**src/rtl/count_serializer.sv**
```systemverilog
// Serialises every change of the 4-bit count as start / 4 data bits LSB first / stop,
// with a one-deep pending buffer and sticky overrun. Optional parity bit: EVEN_PARITY_EN.
module count_serializer #(
    parameter int BIT_CYCLES = 4
) (
    input  logic       clock,
    input  logic       reset_,
    input  logic [3:0] z3_z0,
    input  logic       clr_ovr,
    output logic       out,
    output logic       busy,
    output logic       ovr
);

    localparam int TW = $clog2(BIT_CYCLES + 1);

`ifdef EVEN_PARITY_EN
    typedef enum logic [2:0] {IDLE, START, DATA, PAR, STOP} state_t;
`else
    typedef enum logic [2:0] {IDLE, START, DATA, STOP} state_t;
`endif

    state_t          state_q, state_d;
    logic [TW-1:0]   timer_q, timer_d;
    logic [1:0]      bit_idx_q, bit_idx_d;
    logic [3:0]      shift_q, shift_d;
    logic [3:0]      prev_q, prev_d;
    logic [3:0]      pend_q, pend_d;
    logic            pend_v_q, pend_v_d;
    logic            out_q, out_d;
    logic            busy_q, busy_d;
    logic            ovr_q, ovr_d;
`ifdef EVEN_PARITY_EN
    logic            par_q, par_d;
`endif

    logic            evt;
    logic            last_bit;
    logic            load;
    logic [3:0]      load_val;
    logic            set_ovr;

    assign evt      = (z3_z0 != prev_q);
    assign last_bit = (timer_q == TW'(BIT_CYCLES - 1));

    always_comb begin
        // NOTE: every signal written here gets a default first, so no path leaves one unassigned (no latches).
        state_d   = state_q;
        timer_d   = last_bit ? '0 : timer_q + 1'b1;
        bit_idx_d = bit_idx_q;
        shift_d   = shift_q;
        prev_d    = z3_z0;
        pend_d    = pend_q;
        pend_v_d  = pend_v_q;
        out_d     = out_q;
        busy_d    = busy_q;
        load      = 1'b0;
        load_val  = z3_z0;
        set_ovr   = 1'b0;
`ifdef EVEN_PARITY_EN
        par_d     = par_q;
`endif

        case (state_q)
            IDLE: begin
                timer_d = '0;
                load    = evt;
            end
            START: begin
                if (last_bit) begin
                    state_d   = DATA;
                    out_d     = shift_q[0];
                    bit_idx_d = 2'd0;
                end
            end
            DATA: begin
                if (last_bit) begin
                    if (bit_idx_q == 2'd3) begin
`ifdef EVEN_PARITY_EN
                        state_d = PAR;
                        out_d   = par_q;
`else
                        state_d = STOP;
                        out_d   = 1'b1;
`endif
                    end else begin
                        shift_d   = shift_q >> 1;
                        out_d     = shift_q[1];
                        bit_idx_d = bit_idx_q + 2'd1;
                    end
                end
            end
`ifdef EVEN_PARITY_EN
            PAR: begin
                if (last_bit) begin
                    state_d = STOP;
                    out_d   = 1'b1;
                end
            end
`endif
            STOP: begin
                if (last_bit) begin
                    // A fresh change beats the pending value; the pending one is then lost.
                    if (evt) begin
                        load     = 1'b1;
                        set_ovr  = pend_v_q;
                        pend_v_d = 1'b0;
                    end else if (pend_v_q) begin
                        load     = 1'b1;
                        load_val = pend_q;
                        pend_v_d = 1'b0;
                    end else begin
                        state_d = IDLE;
                        busy_d  = 1'b0;
                        out_d   = 1'b1;
                    end
                end
            end
            default: begin
                state_d = IDLE;
                busy_d  = 1'b0;
                out_d   = 1'b1;
            end
        endcase

        if (evt && (state_q != IDLE) && !((state_q == STOP) && last_bit)) begin
            pend_d   = z3_z0;
            pend_v_d = 1'b1;
            set_ovr  = pend_v_q;
        end

        if (load) begin
            shift_d = load_val;
            state_d = START;
            out_d   = 1'b0;
            busy_d  = 1'b1;
`ifdef EVEN_PARITY_EN
            par_d   = ^load_val;
`endif
        end

        ovr_d = (ovr_q & ~clr_ovr) | set_ovr;
    end

    always_ff @(posedge clock or negedge reset_) begin
        if (!reset_) begin
            state_q   <= IDLE;
            timer_q   <= '0;
            bit_idx_q <= 2'd0;
            shift_q   <= 4'd0;
            prev_q    <= 4'd0;
            pend_q    <= 4'd0;
            pend_v_q  <= 1'b0;
            out_q     <= 1'b1;
            busy_q    <= 1'b0;
            ovr_q     <= 1'b0;
`ifdef EVEN_PARITY_EN
            par_q     <= 1'b0;
`endif
        end else begin
            // NOTE: non-blocking updates so every flop samples the pre-edge values of the others.
            state_q   <= state_d;
            timer_q   <= timer_d;
            bit_idx_q <= bit_idx_d;
            shift_q   <= shift_d;
            prev_q    <= prev_d;
            pend_q    <= pend_d;
            pend_v_q  <= pend_v_d;
            out_q     <= out_d;
            busy_q    <= busy_d;
            ovr_q     <= ovr_d;
`ifdef EVEN_PARITY_EN
            par_q     <= par_d;
`endif
        end
    end

    assign out  = out_q;
    assign busy = busy_q;
    assign ovr  = ovr_q;

endmodule
```
**config.mk**
```make
export PLATFORM = asap7
export DESIGN_NAME = count_serializer
export DESIGN_NICKNAME = d
export VERILOG_FILES = /design/src/rtl/count_serializer.sv
export SDC_FILE = /design/constraint.sdc
export NUM_CORES = 1
export LEC_CHECK = 0
export BUFFER_PORTS_ARGS = -buffer_cell BUFx4_ASAP7_75t_R
export CAP_MARGIN = 10
export CORE_MARGIN = 1.5
export CORE_UTILIZATION = 60
export CORNER = BC
export CTS_BUF_LIST = BUFx8_ASAP7_75t_R
export CTS_CLUSTER_SIZE = 30
export DETAILED_ROUTE_END_ITERATION = 6
export PLACE_DENSITY_LB_ADDON = 0.08
export SKIP_LAST_GASP = 1
export SLEW_MARGIN = 20
export SYNTH_ARGS = -nofsm -noshare
export SYNTH_HDL_FRONTEND = slang
export SYNTH_SLANG_ARGS = --single-unit
```
**constraint.sdc**
```tcl
# times in ps, capacitances in fF
create_clock -name clock -period 360 [get_ports clock]
set_clock_uncertainty 10 [all_clocks]
set_input_delay 36 -clock clock [delete_from_list [all_inputs] [get_ports clock]]
set_output_delay 36 -clock clock [all_outputs]
set_load 5 [all_outputs]
```
**After elaboration in Yosys (flattened, before gate mapping)**

Index checks and enable logic that the tools add are counted.

- Bits of input ports: 7
- Memory bits (writable): 0
- Bits in latches: 0
- Bits in read-only memories: 0
- Memories kept: 0
- Register bits: 24
- Output and inout port bits: 3
- Word-level logic and storage cells: 97

- Reduce and logical (&&, ||, !) cells: 18
- Divide/modulo/power cells: 0
- Mux-type cells: 46
- Multiply operators: 0
- Bitwise logic cells: 3
- Equal/unequal tests: 18
- Order comparisons: 0
- Shift operators: 0
- $add $sub $neg: 2

Operator list:

| cell | number |
|---|---|
| 4-bit two-way mux | 8 |
| 3-bit two-way mux | 9 |
| 1-bit two-way mux | 21 |
| 3-bit != test (second input constant) | 6 |
| 3-bit case mux with 4 select lines | 1 |
| 2-bit != test (second input constant) | 5 |
| 2-bit nonzero test | 5 |
| 3-bit by 2-bit == test with 1-bit output (second input constant) | 3 |
| 4-bit AND reduction | 2 |
| 7-bit AND reduction | 1 |
| 2-bit two-way mux | 3 |
| 6-bit AND reduction | 1 |
| 4-bit != test | 1 |
| 1-bit case mux with 2 select lines | 2 |
| 1-bit case mux with 4 select lines | 1 |
| 2-bit case mux with 2 select lines | 1 |
| 3-bit by 1-bit adder with 3-bit output (second input constant) | 1 |
| 3-bit by 1-bit == test with 1-bit output (second input constant) | 1 |
| 1-bit logical AND | 3 |
| 3-bit logical NOT | 1 |
| 3-bit AND reduction | 1 |
| 3-bit nonzero test | 1 |
| 3-bit OR reduction | 1 |
| 2-bit by 1-bit adder with 2-bit output (second input constant) | 1 |
| 7 further kinds | 7 |

**Longest topological paths before layout**

Gate-level depths: netlist of run 1.

- Word-level depth: 6
- Gate-level depth with buffers: 7
- Depth with buffers taken out: 5

**Worst setup path before layout of run 1**

No wires, ideal clock.

- Path type: reg-to-reg
- Start point: register state_q[0]
- End point: register pend_q[0]
- Period minus slack after synthesis: 189.0 ps
- Setup slack: 171.0 ps
- Arrival: 164.3 ps
- Setup time: 14.7 ps
- Stages on the path, launching flop included: 7
- Required time: 335.3 ps
- Path through: DFFASRHQNx1 > INVx1 > AND4x1 > OR3x1 > BUFx2 > NAND2x1 > OA21x2

- Longest elaborated chain between the ends: 4
- Elaborated cells on any way between the ends: 6

RTL lines:

| item | RTL line | text |
|---|---|---|
| from (decl) | 23 | `state_t state_q, state_d;` |
| from (signal assigned) | 162 | `state_q <= state_d;` |
| 3-bit by 2-bit == test with 1-bit output | 126 | `if (evt && (state_q != IDLE) && !((state_q == STOP) && last_bit)) begin` |
| 1-bit logical AND | 126 |  |
| 1-bit logical NOT | 126 |  |
| 1-bit logical AND * | 126 |  |
| to (signal assigned) | 167 | `pend_q <= pend_d;` |
| to (decl) | 28 | `logic [3:0] pend_q, pend_d;` |

Mark *: on every way between the ends. The rest lies on a longest branch, timed or not.
A chain may end at the register's enable or synchronous reset.

**Final worst setup path of run 1**

- Start point: register state_q[1]
- End point: register shift_q[1]

- Longest elaborated chain between the ends: 4
- Elaborated cells on any way between the ends: 10

RTL lines:

| item | RTL line | text |
|---|---|---|
| 3-bit by 2-bit == test with 1-bit output or 3-bit logical NOT (tied branches) | 64 | `case (state_q)` |
| 1-bit case mux with 2 select lines | 64 |  |
| 2-bit != test (no source line) or 2-bit nonzero test (tied branches) | -- |  |
| 3-bit AND reduction (no source line) | -- |  |
| to (signal assigned) | 165 | `shift_q <= shift_d;` |
| to (decl) | 26 | `logic [3:0] shift_q, shift_d;` |

Several ways; a longest one is shown, not always the timed one.

==> results.md, run 1 <==
| Quantity | Reported |
|:---|:---|
| Worst Path Buf+Inv | 0 |
| First-pass DRT Iterations | 2 |
| Sw Pwr | 45.2 uW |
| Detailed-placement wirelength estimate | 217 um |
| Slew headroom | 0.804 |
| Max-cap viol count | 0 |
| M2 Routed Length | 106 um |
| DRT iter0 DRCs | 40 |
| Unrepaired setup endpoints after global routing | no |
| Synth-to-Final Area Change | 19.6% |
| Die extent in x | 8.45 um |
| Combinational share of power | 0.136 |
| Status | completed |
| Beginning of the critical path | state_q[1]$_DFFE_PN0P_ |
| Top_reg_cell synth | DFFASRHQNx1_ASAP7_75t_R |
| Worst-path cell with the longest stage delay | DFFASRHQNx1_ASAP7_75t_R |
| Data arrival, critical path | 224 ps |
| CP Capture Type | flip-flop |
| Most common library cells after synthesis | 23 x DFFASRHQNx1_ASAP7_75t_R, 14 x NAND2x1_ASAP7_75t_R, 13 x INVx1_ASAP7_75t_R |
| Kind of cell adding the most delay to the critical path | simple AND/OR/NAND/NOR gates |
| CTS hold repair buffers | 5 |
| Clock buffer count from CTS | 3 |
| Number of antenna repair diodes | 0 |
| FP Rows | 19 |
| Synth unique cells | 25 |
| Sequential cell area fraction in the yosys report | 0.490 |
| Syn_area_per_cell | 0.152 sq um |
| Top cell type's share of synthesized area | 0.490 |
| CTS tree | done |
| Final setup violation count | 0 |
| Tot GR Track Use | 0.0533 |
| M4 Wirelength | 30 um |
| Overflow left after global routing | 0 |
| Synth Warn # | 1 |
| Antenna violation net count after detailed routing | 0 |
| Filler cell count | 142 |
| Wire length of the first global-routing pass | 491 um |
| Number of register bits inferred by synthesis | 23 |
| Root cell of the clock tree | BUFx8_ASAP7_75t_R |
| Die Y-Extent | 8.45 um |
| Num Clock Sinks | 23 |
| Pin count of the biggest net entering global routing | 24 |
| Dominant cells by area after synthesis | DFFASRHQNx1_ASAP7_75t_R 49%, NAND2x1_ASAP7_75t_R 6.9%, XOR2x2_ASAP7_75t_R 4.5% |
| Slew at the pin closest to its max-slew limit | 62.6 ps |
| Max Clk Rate | 4690 MHz |
| Maximum VDD drop | 4.39 mV |
| HP Start | z3_z0[2] |
| Clock transition time at the flip-flop clock pins of the worst setup and hold paths | 12 ps |
| I/O Buffers | 9 |
| Clock network latency to the later pin of the worst-skew pair | 34 ps |
| Ratio of cells with drive above 1 in the final layout | 0.279 |
| Cell count after synthesis | 117 |
| Non-filler instance count after layout | 192 |
| HP Class | primary input to flip-flop |
| Largest fanout on the critical path | 10 |
| Floorplan die area | 71.4 sq um |
| Clk network pwr share | 0.387 |
| Number of vias per cell | 6.41 |
| Final period utilization | 0.592 |
| Minimum clock period after layout | 213 ps |
| Number of nets in the layout | 162 |
| FFs w/ async S/R, synth | 1.00 |
| Power Dens Cells | 8240 mW/mm^2 |
| Initial standard-cell utilization of the core | 0.643 |
| Maximum clock insertion buffer count | 2 |
| Cell-by-cell listing of the critical path | OR2x2, OR5x1, NOR2x1, AO21x1, AO32x1 |
| Total core area | 27.7 sq um |
| Critical path class | flip-flop to flip-flop |
| Dominant cell by count in the synthesized netlist | DFFASRHQNx1_ASAP7_75t_R |
| Int Pwr | 130 uW |
| Routed wire per std cell | 1.55 um |
| Delay contributed by the slowest stage of the critical path | 66 ps |
| Number of gates given a new drive strength after cts | 0 |
| Post-Synthesis Cell Area | 17.8 sq um |
| Placed cell count | 182 |
| Number of H-tree levels | 1 |
| Leakage dissipation | 11.4 nW |
| Required time at the endpoint of the critical path | 371 ps |
| Post-CTS Setup Inserts | 0 |
| Count of unresolved DRC violations after routing | 0 |
| Slack of the worst reg-to-reg path | 147 ps |
| Relative contribution of sequential cells to total power | 0.477 |
| Final wirelength | 298 um |
| DR vias | 1231 |
| Routed wire length on M3 | 155 um |
| Count of final hold-check violations | 0 |
| Number of placed I/O pins | 10 |
| Final slew viol count | 0 |
| Worst reg2reg startpoint | state_q[1]$_DFFE_PN0P_ |
| Last weighted congestion value of the routability-driven placer | 0.481 |
| Leading area contributor after synthesis | DFFASRHQNx1_ASAP7_75t_R |
| Startpoint class of the critical path | flip-flop |
| Net Sw Frac | 0.258 |
| Aggregate negative setup slack | 0 ps |
| Via count of the first global-routing pass | 1065 |
placed cells by master (no fill, tap or decap), types with 3 or more instances in the layout:
master	netlist	routed
DFFASRHQNx1_ASAP7_75t_R	23	23
TIEHIx1_ASAP7_75t_R	1	23
INVx1_ASAP7_75t_R	13	14
NAND2x1_ASAP7_75t_R	14	14
NOR2x1_ASAP7_75t_R	9	9
BUFx4_ASAP7_75t_R	0	9
AO32x1_ASAP7_75t_R	6	6
BUFx2_ASAP7_75t_R	1	6
XOR2x2_ASAP7_75t_R	5	5
AND2x2_ASAP7_75t_R	5	5
OA21x2_ASAP7_75t_R	5	5
OAI21x1_ASAP7_75t_R	5	5
AO21x1_ASAP7_75t_R	5	5
OR2x2_ASAP7_75t_R	3	3
OA211x2_ASAP7_75t_R	3	3
OR5x1_ASAP7_75t_R	3	3
AND3x1_ASAP7_75t_R	3	3
BUFx8_ASAP7_75t_R	0	3
kinds of logic (layout without fill, tap and decap cells):
family                    count (synthesis)  in the layout  share of synthesized area
and+or+nand+nor                          43             43                      0.225
AOI/OAI and AO/OA                        27             27                      0.168
DFF                                      23             23                      0.490
buffers and inverters                    17             32                     0.0606
xor gates and xnor gates                  6              6                     0.0541
other                                     1             23                    0.00246
sequential cells by signal (all words and copies together), names as in the netlist:
register	count
bit_idx_q	2
state_q	2
busy	1
ovr	1
out	1
timer_q	3
shift_q	4
prev_q	4
pend_q	4
pend_v_q	1
worst paths after layout:
| kind | to | depth (start not counted) |
|---|---|---|
| worst max-delay path | shift_q[1]$_DFFE_PN0P_ | 5 |
| min in group asynchronous | pend_q[3]$_DFFE_PN0P_ | 2 |
| worst min-delay path | prev_q[2]$_DFF_PN0_ | 2 |
| worst max register to register | shift_q[1]$_DFFE_PN0P_ | 5 |
| worst min register to register | busy$_DFFE_PN0P_ | 1 |
| max in group asynchronous | out$_DFFE_PN1P_ | 2 |
power by group through the flow:
stage                     clock network (mW)  registers [mW]  logic (mW)
final                                 0.0679          0.0836      0.0238
after global routing                  0.0713          0.0838      0.0250
after CTS                             0.0687          0.0836      0.0235
after detailed placement                   0          0.0852      0.0222
after global placement                     0          0.0851      0.0219
after floorplan                            0          0.0847      0.0165
through the flow:
step | util | instance area, sq um | hold slack (ps) | setup WS, ps | power (mW)
floorplan | - | 18.8 | 0.208 | 171 | 0.101
global placement | 0.732 | 20.3 | 28.0 | 149 | 0.107
detailed placement | 0.732 | 20.3 | 28.7 | 149 | 0.107
CTS | 0.766 | 21.2 | 0.183 | 149 | 0.176
global route | 0.768 | 21.3 | 8.31 | 143 | 0.180
finish | 0.768 | 21.3 | 8.80 | 147 | 0.175
layer usage:
layer,part of all wire,GRT usage,up-vias
M1,-,-,445
M2,0.36,0.120,684
M3,0.52,0.110,97
M4,0.10,0.0195,5
M5,0.013,0.00962,0
M6,0,0,0
M7,0,0,-
cell type report:
| class | instances | area, sq um | share of cell area |
|---|---|---|---|
| clock buffers | 3 | 0.525 | 0.0247 |
| repair buffers | 15 | 1.36 | 0.0637 |
| inverters | 13 | 0.569 | 0.0267 |
| clock inverters | 1 | 0.0437 | 0.00205 |
| flip-flops and latches | 23 | 8.72 | 0.410 |
| tie cells | 23 | 1.01 | 0.0473 |
| well taps | 38 | 1.11 | 0.0521 |
| multi-input cells | 76 | 7.96 | 0.374 |
Power figures use the tool's default switching activity.
==> run 2: changes to the inputs <==
--- a/config.mk
+++ b/config.mk
@@ -8,7 +8,7 @@
 export BUFFER_PORTS_ARGS = -buffer_cell BUFx4_ASAP7_75t_R
 export CAP_MARGIN = 10
 export CORE_MARGIN = 1.5
-export CORE_UTILIZATION = 60
+export CORE_UTILIZATION = 55
 export CORNER = BC
 export CTS_BUF_LIST = BUFx8_ASAP7_75t_R
 export CTS_CLUSTER_SIZE = 30
==> constraint.sdc (replaced) <==
# times in ps, capacitances in fF
create_clock -name clock -period 186 [get_ports clock]
set_clock_uncertainty 10 [all_clocks]
set_input_delay 18.6 -clock clock [delete_from_list [all_inputs] [get_ports clock]]
set_output_delay 18.6 -clock clock [all_outputs]
set_load 5 [all_outputs]
==> run 2 against run 1 <==
  * Count of clock-buffer cells in the layout unchanged
  * Via count up 0.16%
  * Largest cell class unchanged
  * Critical endpoint unchanged
  * Register-to-register slack worse by 140 ps
  * Sequential share of layout area down 3.4 points
  * Critical path depth unchanged
  * First-iteration DRC count down 53%
  * Worst setup slack worse by 140 ps
  * Highest routed layer unchanged
==> results.md, run 2 (synthesis gave the netlist of run 1 again) <==
| Quantity | Reported |
|:---|:---|
| Status | completed |
| Standard cell area after detailed placement | 21.8 sq um |
| Ratio of cells with drive above 1 in the final layout | 0.386 |
| Cell-by-cell listing of the critical path | OR2x2, OR5x2, NOR2x1, AO21x1, AO32x1 |
| Count of final hold-check violations | 0 |
| Floorplan die area | 75.5 sq um |
| Data arrival, critical path | 192 ps |
| DRT iter0 DRCs | 19 |
| Slew headroom | 0.771 |
| Area of combinational cells with multiple inputs | 7.99 sq um |
| Worst-path cell with the longest stage delay | OR5x2_ASAP7_75t_R |
| Sequential standard cell area | 8.72 sq um |
| Number of antenna repair diodes | 0 |
| R2R cell count | 5 |
| Largest registers | pend_q x4, prev_q x4, shift_q x4 |
| Maximum clock insertion buffer count | 2 |
| Die Y-Extent | 8.69 um |
| Minimum clock period after layout | 181 ps |
| Final slew viol count | 0 |
| Wire length of the first global-routing pass | 506 um |
| Last weighted congestion value of the routability-driven placer | 0.482 |
| Fin area | 23.2 sq um |
| Maximum VDD drop | 7.14 mV |
| Unrepaired setup endpoints after global routing | no |
| End-of-flow core utilization | 0.759 |
| Max Clk Rate | 5540 MHz |
| Number of placed I/O pins | 10 |
| Clock network latency to the later pin of the worst-skew pair | 34 ps |
| Number of H-tree levels | 1 |
| Aggregate negative setup slack | 0 ps |
| First-pass DRT Iterations | 2 |
| Delay contributed by the slowest stage of the critical path | 50 ps |
| Required time at the endpoint of the critical path | 197 ps |
| CTS tree | done |
| Startpoint class of the critical path | flip-flop |
| Largest fanout on the critical path | 5 |
| Critical path class | flip-flop to flip-flop |
| DR vias | 1233 |
| Via count of the first global-routing pass | 1150 |
| I/O Buffers | 9 |
| Total core area | 30.6 sq um |
| Setup Slack @ Placement | 3.86 ps |
| Num Clock Sinks | 23 |
| Root cell of the clock tree | BUFx8_ASAP7_75t_R |
| Overflow left after global routing | 0 |
| Initial standard-cell utilization of the core | 0.581 |
| Die extent in x | 8.69 um |
| Leakage dissipation | 13.8 nW |
| Final setup violation count | 0 |
| Leading cell types in the layout, fill and taps excluded | 23 x DFFASRHQNx1_ASAP7_75t_R, 23 x TIEHIx1_ASAP7_75t_R, 16 x BUFx3_ASAP7_75t_R |
| Crit Reg-Reg Endpoint | shift_q[1]$_DFFE_PN0P_ |
| Filler cell count | 150 |
| FP Rows | 20 |
| Routed wire per std cell | 1.36 um |
| Count of unresolved DRC violations after routing | 0 |
| Beginning of the critical path | state_q[1]$_DFFE_PN0P_ |
| Tot GR Track Use | 0.0506 |
| Number of vias per cell | 5.71 |
| Final period utilization | 0.971 |
| Final wirelength | 293 um |
| Synth-to-Final Area Change | 30.5% |
| Detailed-placement wirelength estimate | 218 um |
| Clock buffer count from CTS | 3 |
| Worst reg2reg startpoint | state_q[1]$_DFFE_PN0P_ |
| Hold Path Cell Cnt | 3 |
| Max-cap viol count | 0 |
| Slew at the pin closest to its max-slew limit | 73.3 ps |
| Power Dens Cells | 14900 mW/mm^2 |
| Number of nets in the layout | 184 |
| CP Capture Type | flip-flop |
| Destination of the critical timing path | shift_q[1]$_DFFE_PN0P_ |
| Setup slack of the critical path after layout | 5.38 ps |
| Clock transition time at the flip-flop clock pins of the worst setup and hold paths | 12 ps |
| Antenna violation net count after detailed routing | 0 |
| Slack of the worst reg-to-reg path | 5 ps |
| HP Class | primary input to flip-flop |
| Pin count of the biggest net entering global routing | 24 |
[run 2: cell count changes in the layout (fill, tap and decap cells not counted)]
cell               change
BUFx2_ASAP7_75t_R      +6
INVx1_ASAP7_75t_R      -1
OR5x1_ASAP7_75t_R      -1
OR5x2_ASAP7_75t_R      +1
OR3x1_ASAP7_75t_R      -1
INVx2_ASAP7_75t_R      +1
OR3x2_ASAP7_75t_R      +1
BUFx3_ASAP7_75t_R     +16
[run 2: report_power, final]
part           switching (mW)  leakage (nW)  total, mW  internal, mW
registers             0.00653          2.74      0.161         0.155
logic                  0.0247          10.5     0.0516        0.0269
clock network          0.0578         0.473      0.132        0.0746
[run 2: timing repair]
action / in CTS / in global routing
hold buffers: 12 / 0
endpoints found under the hold margin: 32 / 0
endpoints found under the setup margin: 0 / 5
resized for setup: 0 / 2
setup buffers: 0 / 0
[run 2: area by class of cell]
type	count	area share
multi-input cells	76	0.344
repair buffers	37	0.137
tie cells	23	0.0433
clock inverters	1	0.00188
clock buffers	3	0.0226
flip-flops and latches	23	0.375
well taps	40	0.0502
inverters	13	0.0251
[run 2: worst min path at each step]
stage | start | end | slack [ps]
after floorplan | reset_ | out$_DFFE_PN1P_ | -17
after global placement | z3_z0[2] | prev_q[2]$_DFF_PN0_ | 17
after detailed placement | z3_z0[0] | prev_q[0]$_DFF_PN0_ | 17
after CTS | z3_z0[0] | prev_q[0]$_DFF_PN0_ | 4
after global routing | z3_z0[0] | prev_q[0]$_DFF_PN0_ | 3
final | z3_z0[0] | prev_q[0]$_DFF_PN0_ | 5
[run 2: layer usage]
| layer | up-vias | global-route usage | wire, um |
|---|---|---|---|
| M1 | 489 | - | - |
| M2 | 665 | 0.112 | 108 |
| M3 | 72 | 0.101 | 147 |
| M4 | 7 | 0.0160 | 29 |
| M5 | 0 | 0.0184 | 7 |
| M6 | 0 | 0 | 0 |
| M7 | - | 0 | 0 |
[run 2: critical path: cells and delay by family (launching register included)]
family / cells / cell delay [ps]
AOI/OAI and AO/OA: 2 / 33
DFF: 1 / 43
and+or+nand+nor: 3 / 81
[run 2: metrics by stage]
stage               total power, mW  hold WS (ps)  instances
global placement              0.210          17.0        200
detailed placement            0.210          17.1        200
finish                        0.345          4.61        216
global route                  0.357          3.35        216
CTS                           0.348          3.98        216
floorplan                     0.196         -17.2        139
